===== src/rtl/pixel_stream_controller.sv =====
// Streams a composed RGB image out of DataMemory: three vector reads (R, G, B planes)
// per group of four pixels, then four pixels on a valid/ready stream.
module pixel_stream_controller #(
  parameter int unsigned PIXELS = 40000,
  parameter int unsigned R_BASE = 0,
  parameter int unsigned G_BASE = 40000,
  parameter int unsigned B_BASE = 80000
) (
  input  logic         clk,
  input  logic         rst,
  input  logic         start,
  output logic         busy,
  output logic         done,
  output logic         mem_own,
  output logic [127:0] mem_addr,
  output logic         mem_we,
  output logic         mem_vf,
  input  logic [127:0] mem_rd,
  output logic [23:0]  pix_data,
  output logic         pix_valid,
  input  logic         pix_ready,
  output logic         pix_last
);

  localparam int unsigned OFF_W = $clog2(PIXELS);

  typedef enum logic [2:0] {IDLE, RD_R, RD_G, RD_B, SEND, DONE} state_t;

  state_t           state_reg, state_next;
  logic [OFF_W-1:0] offset_reg, offset_next;
  logic [1:0]       lane_reg, lane_next;
  logic [7:0]       r_reg [4];
  logic [7:0]       g_reg [4];
  logic [7:0]       b_reg [4];
  logic [7:0]       r_next [4];
  logic [7:0]       g_next [4];
  logic [7:0]       b_next [4];

  logic             busy_next, done_next, own_next, valid_next, last_next;
  logic [31:0]      addr_next;
  logic [23:0]      data_next;

  // Only the low byte of each 32-bit lane carries a pixel component.
  logic [7:0]       rd_lane [4];
  logic [23:0]      rd_pad [4];
  logic             unused_rd_pad;

  for (genvar gi = 0; gi < 4; gi++) begin : g_lane
    assign rd_lane[gi] = mem_rd[32*gi +: 8];
    assign rd_pad[gi]  = mem_rd[32*gi+8 +: 24];
  end
  assign unused_rd_pad = ^{rd_pad[0], rd_pad[1], rd_pad[2], rd_pad[3]};

  assign mem_we = 1'b0;

  always_comb begin
    state_next  = state_reg;
    offset_next = offset_reg;
    lane_next   = lane_reg;
    r_next      = r_reg;
    g_next      = g_reg;
    b_next      = b_reg;
    unique case (state_reg)
      IDLE: begin
        if (start) begin
          state_next  = RD_R;
          offset_next = '0;
          lane_next   = 2'd0;
        end
      end
      RD_R: begin
        for (int i = 0; i < 4; i++) r_next[i] = rd_lane[i];
        state_next = RD_G;
      end
      RD_G: begin
        for (int i = 0; i < 4; i++) g_next[i] = rd_lane[i];
        state_next = RD_B;
      end
      RD_B: begin
        for (int i = 0; i < 4; i++) b_next[i] = rd_lane[i];
        state_next = SEND;
        lane_next  = 2'd0;
      end
      SEND: begin
        if (pix_ready) begin
          if (lane_reg != 2'd3) begin
            lane_next = lane_reg + 2'd1;
          end else if ((32'(offset_reg) + 32'd4) == PIXELS) begin
            state_next = DONE;
          end else begin
            offset_next = offset_reg + OFF_W'(4);
            state_next  = RD_R;
          end
        end
      end
      DONE: state_next = IDLE;
      default: state_next = IDLE;
    endcase
  end

  // Outputs are derived from the next-state values so they come straight out of flops.
  always_comb begin
    busy_next = (state_next != IDLE);
    done_next = (state_next == DONE);
    own_next  = (state_next == RD_R) || (state_next == RD_G) ||
                (state_next == RD_B) || (state_next == SEND);
    case (state_next)
      RD_R:    addr_next = R_BASE + 32'(offset_next);
      RD_G:    addr_next = G_BASE + 32'(offset_next);
      RD_B:    addr_next = B_BASE + 32'(offset_next);
      default: addr_next = 32'd0;
    endcase
    valid_next = (state_next == SEND);
    last_next  = valid_next && (lane_next == 2'd3) &&
                 ((32'(offset_next) + 32'd4) == PIXELS);
    data_next  = pix_data;
    if (valid_next) begin
      data_next = {r_next[lane_next], g_next[lane_next], b_next[lane_next]};
    end
  end

  always_ff @(posedge clk or posedge rst) begin
    if (rst) begin
      state_reg  <= IDLE;
      offset_reg <= '0;
      lane_reg   <= 2'd0;
      for (int i = 0; i < 4; i++) begin
        r_reg[i] <= 8'd0;
        g_reg[i] <= 8'd0;
        b_reg[i] <= 8'd0;
      end
      busy      <= 1'b0;
      done      <= 1'b0;
      mem_own   <= 1'b0;
      mem_vf    <= 1'b0;
      mem_addr  <= '0;
      pix_valid <= 1'b0;
      pix_last  <= 1'b0;
      pix_data  <= 24'd0;
    end else begin
      state_reg  <= state_next;
      offset_reg <= offset_next;
      lane_reg   <= lane_next;
      r_reg      <= r_next;
      g_reg      <= g_next;
      b_reg      <= b_next;
      busy       <= busy_next;
      done       <= done_next;
      mem_own    <= own_next;
      mem_vf     <= own_next;
      mem_addr   <= {96'd0, addr_next};
      pix_valid  <= valid_next;
      pix_last   <= last_next;
      pix_data   <= data_next;
    end
  end

endmodule


===== config.mk =====
export PLATFORM = ihp-sg13g2
export DESIGN_NAME = pixel_stream_controller
export DESIGN_NICKNAME = d
export VERILOG_FILES = /design/src/rtl/pixel_stream_controller.sv
export SDC_FILE = /design/constraint.sdc
export NUM_CORES = 1
export LEC_CHECK = 0
export ABC_AREA = 1
export BUFFER_PORTS_ARGS = -buffer_cell sg13g2_buf_4
export CAP_MARGIN = 20
export CORE_MARGIN = 20
export CORE_UTILIZATION = 35
export CTS_CLUSTER_DIAMETER = 60
export CTS_CLUSTER_SIZE = 5
export DETAILED_ROUTE_END_ITERATION = 6
export GPL_ROUTABILITY_DRIVEN = 0
export PLACE_DENSITY = 0.62
export SYNTH_ARGS = -nofsm -noshare
export SYNTH_HDL_FRONTEND = slang
export SYNTH_SLANG_ARGS = --single-unit

===== constraint.sdc =====
create_clock -name clk -period 5.44 [get_ports clk]
set_input_delay 0.544 -clock clk [delete_from_list [all_inputs] [get_ports clk]]
set_output_delay 0.544 -clock clk [all_outputs]
set_load 0.01 [all_outputs]

==> results of run 1 <==
[cell usage in the layout, fill, tap and decap left out, types with 22 or more instances in the layout]
cell type,synthesis,final
a21o_1,45,45
a21oi_1,158,158
buf_1,153,88
buf_4,5,83
buf_8,1,33
dfrbpq_1,164,164
inv_1,171,175
nand2_1,61,61
nand3_1,22,22
nor2_1,110,110
o21ai_1,85,85
tielo,1,111
[area by class of cell]
type                    count  area [µm²]
clock inverters             4        21.8
multi-input cells         533        4790
fillers                  2617       24300
flip-flops and latches    164        8030
clock buffers              49        1500
inverters                 174         953
tie cells                 111         806
repair buffers            171        1840
[through the flow]
stage / instances / util, %
after global placement: 1153 / 38.9
after floorplan: 1144 / -
after global routing: 1206 / 42.5
final: 1206 / 42.5
after CTS: 1206 / 42.5
after detailed placement: 1153 / 38.9
[per-layer routing]
| metal | track usage [%] | share of wire, % | vias up |
|---|---|---|---|
| Metal2 | 17.1 | 54 | 3043 |
| Metal3 | 11.1 | 44 | 102 |
| Metal4 | 0 | 2.0 | 0 |
| Metal5 | 0 | 0 | - |
| Metal1 | - | - | 3535 |
[worst max-delay path, delay by kind of cell (launching register included)]
kind	cells	cell delay, ps
and+or+nand+nor	12	1580
DFF	1	230
AOI/OAI and AO/OA	2	200
buffers and inverters	4	830
[where the power goes]
group	internal, mW	switching (mW)	total (mW)
sequential	2.30	0.0951	2.39
combinational	0.445	0.727	1.17
clock	0.873	0.401	1.28
total	3.61	1.22	4.84
[worst max-delay path by stage]
stage	to	slack, ps	start	depth (start not counted)
floorplan	b_reg[0]	1900	rst	1
global placement	pix_data[23]	2520	offset_reg[2]	18
detailed placement	pix_data[22]	2480	offset_reg[2]	18
CTS	pix_data[22]	2450	offset_reg[2]	18
global route	pix_data[22]	2190	offset_reg[2]	18
finish	pix_data[22]	2500	offset_reg[2]	18
[cell families after synthesis]
| group | share of synthesized area [%] |
|---|---|
| buffers and inverters | 14.6 |
| AO/OA/AOI/OAI | 19.1 |
| AND/OR/NAND/NOR | 12.5 |
| flip-flops | 53.5 |
| XOR/XNOR | 0.290 |
| other | 0.0483 |
==> results.toml, run 1 <==
[outcome]
status = "finished, violations left"
violations = "max-fanout violations"

[placed_design]
pre_cts_ws_ps = 2480
hpwl_mm = 25.1
io_buffer_count = 83
place_area_um2 = 16400

[min_path]
min_from = "r_reg[12]"
holdPathStages = 2
hold_end = "r_reg[12]"
hold_class = "flop to flop"

[timing]
post-route-period-util_pct = 54.0
hold_viol = 0
finalSetupViolations = 0
tightest_slew_ps = 554
drv_fanout = 1
fin_ws_ps = 2500
fin_worst_hold_slack_ps = 300
rsz0062_at_grt = "no"
clock_skew_ps = 8.66
relSlewSlack_pct = 77.9
fmaxAchievable_mhz = 341
period_needed_ps = 2940
maxSlewViolCount = 0
fin_setup_tns_ps = 0

[cells_and_area]
finalNetCount = 1336
syn_to_final_growth_pct = 19.5
stdcell_area_um2 = 18000
diodes = 0
drive_above_1_share_pct = 12.8

[worst_setup_path]
timing.rr.start = "offset_reg[2]"
reg2reg_setup_slack_ps = 2500
reg2reg_depth = 18
reg2reg_to = "pix_data[22]"
endpoint_kind = "flop"
cp_max_fo = 8
start_kind = "flop"
critPathSlowestCell = "dfrbpq_1"
path_cells = "nand2_2 > nor3_2 > nand3_1 > nor3_2 > nand3_1 > nor3_2 > nand3_1 > nand3_1 > nand2_1 > nand2_2 > nand2_1 > nand2_1 > buf_1 > buf_1 > buf_1 > buf_1 > a21oi_1 > a21o_1"
cp.arrival_ps = 3190
required_ps = 5690
cp_slowest_stage_delay_ps = 230
path_class = "flop to flop"

[yosys]
post_synth.cell_area_avg_um2 = 14.5
syn-cell-area_um2 = 15000
ys.flop_type = "dfrbpq_1"
ys_seq_area_share_pct = 53.5
netlist_top_cells_area = "dfrbpq_1 (53%), a21oi_1 (9.5%), buf_1 (7.4%)"
synthDominantCellAreaShare_pct = 53.5
synth_area_leader_cell = "dfrbpq_1"
ys_ff_latch = 164
synth_commonest_cells = "inv_1 (171), dfrbpq_1 (164), a21oi_1 (158), buf_1 (153), nor2_1 (110)"
ys_types = 26
syn_inst = 1034
synth_most_common_cell = "inv_1"
yosys_warnings = 1

[detailed_routing]
drc_errors = 0
wl_metal2_mm = 17.2
metal4_length_um = 652
avgRoutedWirePerCell_um = 26.6
drtAntennaViolNets = 0
drt_iter0_markers = 248
dr.pass1.iters = 4
routed_wl_mm = 32.1
metal3_length_mm = 14.2
viasPerCell = 5.54
vias = 6680

[clocking]
cts_buffer_depth = 3
holdBufCountCts = 0
cts_tree = "done"
cts-resized-gates = 0
clock_sinks = 164
root_buffer = "buf_8"
cts_setup_buffers = 0
clock_latency_ps = 370
cts_max_level = 5
clk_pin_slew_ps = 30
cts_inserted_buffers = 49

[floorplan]
fp.dieArea_um2 = 61100
coreArea_um2 = 42200
die_w_um = 247
die_y_um = 247
pin_count = 291
start_util_pct = 35.6
nWellTaps = 0
num_rows = 54

[flow_run]
max-cap-violations = 0

[global_route]
antenna_found_initial = 0
grt_max_degree = 17
grt_pass1_wl_mm = 48.4
globalRouteTotalUtil_pct = 6.89
grt_overflow = 0
grt_pass1_vias = 6955

[pwr]
ir_drop_v = 0.0170
finalPower_mw = 4.84
cellLeakagePower_nw = 1610
p_per_area_nw_per_um2 = 270
(Power assumes the default switching activity.)
==> run 2, diff against run 1 <==
==> constraint.sdc (replaced) <==
create_clock -name clk -period 2.9 [get_ports clk]
set_input_delay 0.29 -clock clk [delete_from_list [all_inputs] [get_ports clk]]
set_output_delay 0.29 -clock clk [all_outputs]
set_load 0.01 [all_outputs]
==> run 2 against run 1 <==
  * The run still ends with max-fanout violations unresolved
  * Total power rose by 88%
  * Routed wire length fell by 1.9%
  * Sequential share of layout area fell by 0.13 points
  * Critical path depth fell by 1
  * Register-to-register slack got worse by 2100 ps
  * Clock power rose by 86%
  * Largest power group unchanged
  * Global-route usage fell by 0.14 points
==> results.toml, run 2 (same netlist as run 1, synthesis figures left out) <==
[outcome]
status = "finished, violations left"
violations = "max-fanout violations"

[timing]
tightest_slew_ps = 509
fin_setup_tns_ps = 0
drv_fanout = 1
fin_ws_ps = 391
hold_viol = 0
rsz0062_at_grt = "no"
clock_skew_ps = 6.69
fin_worst_hold_slack_ps = 198
post-route-period-util_pct = 86.5
relSlewSlack_pct = 79.7
fmaxAchievable_mhz = 399
period_needed_ps = 2510
maxSlewViolCount = 0
finalSetupViolations = 0

[cells_and_area]
diodes = 0
fin_util_pct = 42.6
stdcell_count = 1211
final_common_cell = "inv_1"
drive_above_1_share_pct = 13.1
syn_to_final_growth_pct = 19.9
finalNetCount = 1341
final_cell_mix = "inv_1 (174), dfrbpq_1 (164), a21oi_1 (158)"

[pwr]
p_switching_mw = 2.29
cellLeakagePower_nw = 1610
clkPwrFrac_pct = 26.2
p_int_mw = 6.79
p_comb_share_pct = 24.4
swShare_pct = 25.2
power_frac_seq_pct = 49.4
p_per_area_nw_per_um2 = 505
ir_drop_v = 0.00742

[detailed_routing]
drt_iter0_markers = 271
vias = 6521
avgRoutedWirePerCell_um = 26.0
drc_errors = 0
routed_wl_mm = 31.5
dr.pass1.iters = 4
drtAntennaViolNets = 0
viasPerCell = 5.38

[flow_run]
max-cap-violations = 0

[global_route]
grt_pass1_wl_mm = 47.4
grt_max_degree = 17
grt_overflow = 0
grt_pass1_vias = 6822
globalRouteTotalUtil_pct = 6.75
antenna_found_initial = 0

[clocking]
holdBufCountCts = 0
clk_pin_slew_ps = 20
cts_max_level = 5
cts_inserted_buffers = 49
cts_tree = "done"
clock_sinks = 164
cts-resized-gates = 0
cts_setup_buffers = 0
root_buffer = "buf_8"
cts_buffer_depth = 3
clock_latency_ps = 370

[worst_setup_path]
cp_max_fo = 8
timing.rr.start = "offset_reg[2]"
endpoint_kind = "flop"
reg2reg_depth = 17
reg2reg_to = "pix_data[16]"
cp.arrival_ps = 2760
path_class = "flop to flop"
start_kind = "flop"
required_ps = 3150
reg2reg_setup_slack_ps = 390

[floorplan]
num_rows = 54
coreArea_um2 = 42200
pin_count = 291
die_y_um = 247
start_util_pct = 35.6
die_w_um = 247
nWellTaps = 0
fp.dieArea_um2 = 61100

[placed_design]
pre_cts_ws_ps = 253
hpwl_mm = 25.1
io_buffer_count = 83
dp.cells = 1158

[min_path]
hold_class = "primary input to flop"
holdPathStages = 5
min_from = "mem_rd[98]"
hold_end = "b_reg[2]"
-- run 2: power groups by stage --
stage          clock network (mW)  registers, mW  logic, mW
2_1_floorplan                   0           4.51       1.42
3_3_place_gp                    0           4.51       2.18
3_5_place_dp                    0           4.52       2.21
4_1_cts                      2.40           4.50       2.23
5_1_grt                      2.50           4.54       2.51
6_report                     2.38           4.49       2.22
-- run 2: layout make-up --
type / instances / area (µm²)
multi-input combinational: 533 / 4800
inverter: 174 / 954
tie: 111 / 806
sequential: 164 / 8030
clock buffer: 49 / 1500
clock inverter: 4 / 21.8
timing repair buffer: 176 / 1890
fill: 2621 / 24200
-- run 2: worst max-delay path: stages, from the launching register on --
cell,delay [ps]
dfrbpq_1,230
nand2_2,90
nor3_2,120
nand3_1,180
nor3_2,150
nand3_1,220
nor3_2,160
nand2_2,70
nand2_2,40
nand3_1,140
nand2_1,110
nand2_2,100
nand2_1,70
nand2_2,170
buf_2,180
buf_1,120
a21oi_1,130
a21o_1,100
-- run 2: per-layer routing --
layer / routed length, µm / up-vias / track usage (%)
Metal1: - / 3543 / -
Metal2: 17900 / 2915 / 17.6
Metal3: 13200 / 63 / 10.3
Metal4: 401 / 0 / 0
Metal5: 0 / - / 0
-- run 2: metrics by stage --
| step | power, mW | instance area [µm²] |
|---|---|---|
| finish | 9.09 | 18000 |
| global route | 9.55 | 18000 |
| floorplan | 5.93 | 15800 |
| global placement | 6.68 | 16500 |
| CTS | 9.12 | 18000 |
| detailed placement | 6.73 | 16500 |
-- run 2: worst max-delay path by stage --
stage / start / end / slack [ps] / depth (start not counted)
2_1_floorplan: offset_reg[2] / mem_addr[16] / 950 / 18
3_3_place_gp: offset_reg[2] / pix_data[16] / 330 / 17
3_5_place_dp: offset_reg[2] / pix_data[16] / 250 / 17
4_1_cts: offset_reg[2] / pix_data[16] / 250 / 17
5_1_grt: offset_reg[2] / pix_data[16] / 100 / 17
6_report: offset_reg[2] / pix_data[16] / 390 / 17
==> run 3, diff against run 2 <==
--- a/config.mk
+++ b/config.mk
@@ -5,7 +5,6 @@
 export SDC_FILE = /design/constraint.sdc
 export NUM_CORES = 1
 export LEC_CHECK = 0
-export ABC_AREA = 1
 export BUFFER_PORTS_ARGS = -buffer_cell sg13g2_buf_4
 export CAP_MARGIN = 20
 export CORE_MARGIN = 20
@@ -13,8 +12,7 @@
 export CTS_CLUSTER_DIAMETER = 60
 export CTS_CLUSTER_SIZE = 5
 export DETAILED_ROUTE_END_ITERATION = 6
-export GPL_ROUTABILITY_DRIVEN = 0
-export PLACE_DENSITY = 0.62
+export PLACE_DENSITY = 0.65
 export SYNTH_ARGS = -nofsm -noshare
 export SYNTH_HDL_FRONTEND = slang
 export SYNTH_SLANG_ARGS = --single-unit
==> constraint.sdc (replaced) <==
create_clock -name clk -period 2 [get_ports clk]
set_input_delay 0.2 -clock clk [delete_from_list [all_inputs] [get_ports clk]]
set_output_delay 0.2 -clock clk [all_outputs]
set_load 0.01 [all_outputs]
==> run 3 against run 2 <==
  * The flow still finishes with violations (max-fanout violations)
  * Die area fell by 2.2%
  * Combinational power rose by 64%
  * First-iteration DRC count rose by 15%
  * Non-clock buffer count fell by 7
  * Design area fell by 2.3%
  * Clock skew rose by 5.2 ps
==> results.toml, run 3 <==
[outcome]
status = "finished, violations left"
violations = "max-fanout violations"

[pwr]
finalPower_mw = 13.8
cellLeakagePower_nw = 1600
ir_drop_v = 0.0112
p_per_area_nw_per_um2 = 783

[floorplan]
die_y_um = 244
start_util_pct = 35.8
die_w_um = 244
pin_count = 291
coreArea_um2 = 40900
nWellTaps = 0
num_rows = 53
fp.dieArea_um2 = 59800

[timing]
rsz0062_at_grt = "no"
post-route-period-util_pct = 92.4
fin_worst_hold_slack_ps = 48.2
clock_skew_ps = 11.9
tightest_slew_ps = 453
drv_fanout = 1
hold_viol = 0
fmaxAchievable_mhz = 541
finalSetupViolations = 0
fin_setup_tns_ps = 0
fin_ws_ps = 151
period_needed_ps = 1850
maxSlewViolCount = 0
relSlewSlack_pct = 81.9

[worst_setup_path]
cp_max_fo = 7
path_class = "flop to flop"
startpoint = "offset_reg[10]"
required_ps = 2230
endpoint_kind = "flop"
start_kind = "flop"
cp.arrival_ps = 2080
timing.rr.start = "offset_reg[10]"

[yosys]
synth-compound-area-share_pct = 4.62
yosys.area_share.simple_pct = 8.16
synthDominantCellAreaShare_pct = 54.9
synth_commonest_cells = "dfrbpq_1 (164), buf_1 (135), mux2_1 (126), nand2_1 (31), o21ai_1 (25)"
ys_types = 35
yosys_warnings = 1
ys.flop_type = "dfrbpq_1"
yosys.area_share.xor_xnor_pct = 1.09
synth_area_leader_cell = "dfrbpq_1"
ys_seq_area_share_pct = 54.9
synth_most_common_cell = "dfrbpq_1"
netlist_top_cells_area = "dfrbpq_1 (55%), mux2_1 (16%), buf_1 (6.7%)"
post_synth.cell_area_avg_um2 = 21.0
syn_inst = 696
ys_ff_latch = 164
synth_mux_area_share_pct = 21.9
synth_comb_area_leader = "multiplexers"
syn-cell-area_um2 = 14600

[placed_design]
gp_congestion = 0.572
io_buffer_count = 83
hpwl_mm = 22.3
dp.cells = 815
pre_cts_ws_ps = 91.3
place_area_um2 = 16000

[clocking]
holdBufCountCts = 0
clk_pin_slew_ps = 30
clock_sinks = 164
cts_inserted_buffers = 49
clock_latency_ps = 370
cts_max_level = 5
cts_buffer_depth = 3
cts_tree = "done"
root_buffer = "buf_8"

[cells_and_area]
final_cell_mix = "dfrbpq_1 (164), mux2_1 (126), tielo (111)"
stdcell_count = 871
stdcell_area_um2 = 17600
fillerInstances = 2319
diodes = 0
fin_util_pct = 43.0
drive_above_1_share_pct = 18.8
finalNetCount = 1001
final_common_cell = "dfrbpq_1"
syn_to_final_growth_pct = 20.2

[detailed_routing]
vias = 5222
dr.pass1.iters = 4
drtAntennaViolNets = 0
viasPerCell = 6.00
routed_wl_mm = 28.7
drc_errors = 0
drt_iter0_markers = 312
avgRoutedWirePerCell_um = 33.0

[global_route]
grt_pass1_vias = 5860
grt_max_degree = 17
grt_pass1_wl_mm = 43.5
globalRouteTotalUtil_pct = 6.47
antenna_found_initial = 0
grt_overflow = 0

[min_path]
min_from = "mem_rd[35]"
hold_class = "primary input to flop"

[flow_run]
max-cap-violations = 0
run 3: changes by cell type in the layout (fill, tap and decap cells not counted), moves of 33 or more:
cell	delta
inv_1	-153
a21o_1	-33
a21oi_1	-144
o21ai_1	-60
nor2_1	-89
mux2_1	+126
run 3: path summary, 6_finish.rpt:
check	cells after the start	end	slack, ps
worst min register to register	1	offset_reg[1]	300
min in group asynchronous	2	g_reg[27]	140
worst max-delay path	8	pix_last	150
worst min-delay path	2	g_reg[19]	50
worst max register to register	8	pix_last	150
max in group asynchronous	5	r_reg[1]	1200
run 3: layout make-up:
class / instances / area, µm² / share of cell area, %
Sequential cell: 164 / 8030 / 45.7
Multi-Input combinational cell: 354 / 5230 / 29.8
Tie cell: 111 / 806 / 4.58
Clock buffer: 49 / 1500 / 8.55
Clock inverter: 4 / 21.8 / 0.124
Inverter: 20 / 114 / 0.650
Timing Repair Buffer: 169 / 1870 / 10.6
run 3: power breakdown:
part / switching [mW] / internal (mW)
sequential: 0.296 / 6.36
clock: 1.09 / 2.38
combinational: 1.57 / 2.08
total: 2.95 / 10.8
run 3: worst max-delay path, cell delays in order (launching register included):
cell and delay, ps:
dfrbpq_1 240, nand4_1 260, nor4_2 220, a21o_1 150, o21ai_1 100, nor4_1 250, nand4_1 160, or4_1 230
nor4_2 90
run 3: kinds of logic after synthesis:
kind of cell | Yosys count
flip-flops | 164
AND/OR/NAND/NOR | 128
AO/OA/AOI/OAI | 65
XOR/XNOR | 11
other | 1
buffers and inverters | 177
multiplexers | 150
run 3: what timing repair did:
action                                 4_1_cts  5_1_grt
setup buffers                                0        3
setup endpoints to repair                    0        6
gates resized for setup                      0        1
endpoints found under the hold margin        0        0
run 3: per-layer routing:
layer,global-route usage [%],wire length [µm],vias up
Metal1,-,-,2709
Metal2,15.4,14500,2428
Metal3,10.8,13400,85
Metal4,0.169,813,0
Metal5,0,0,-
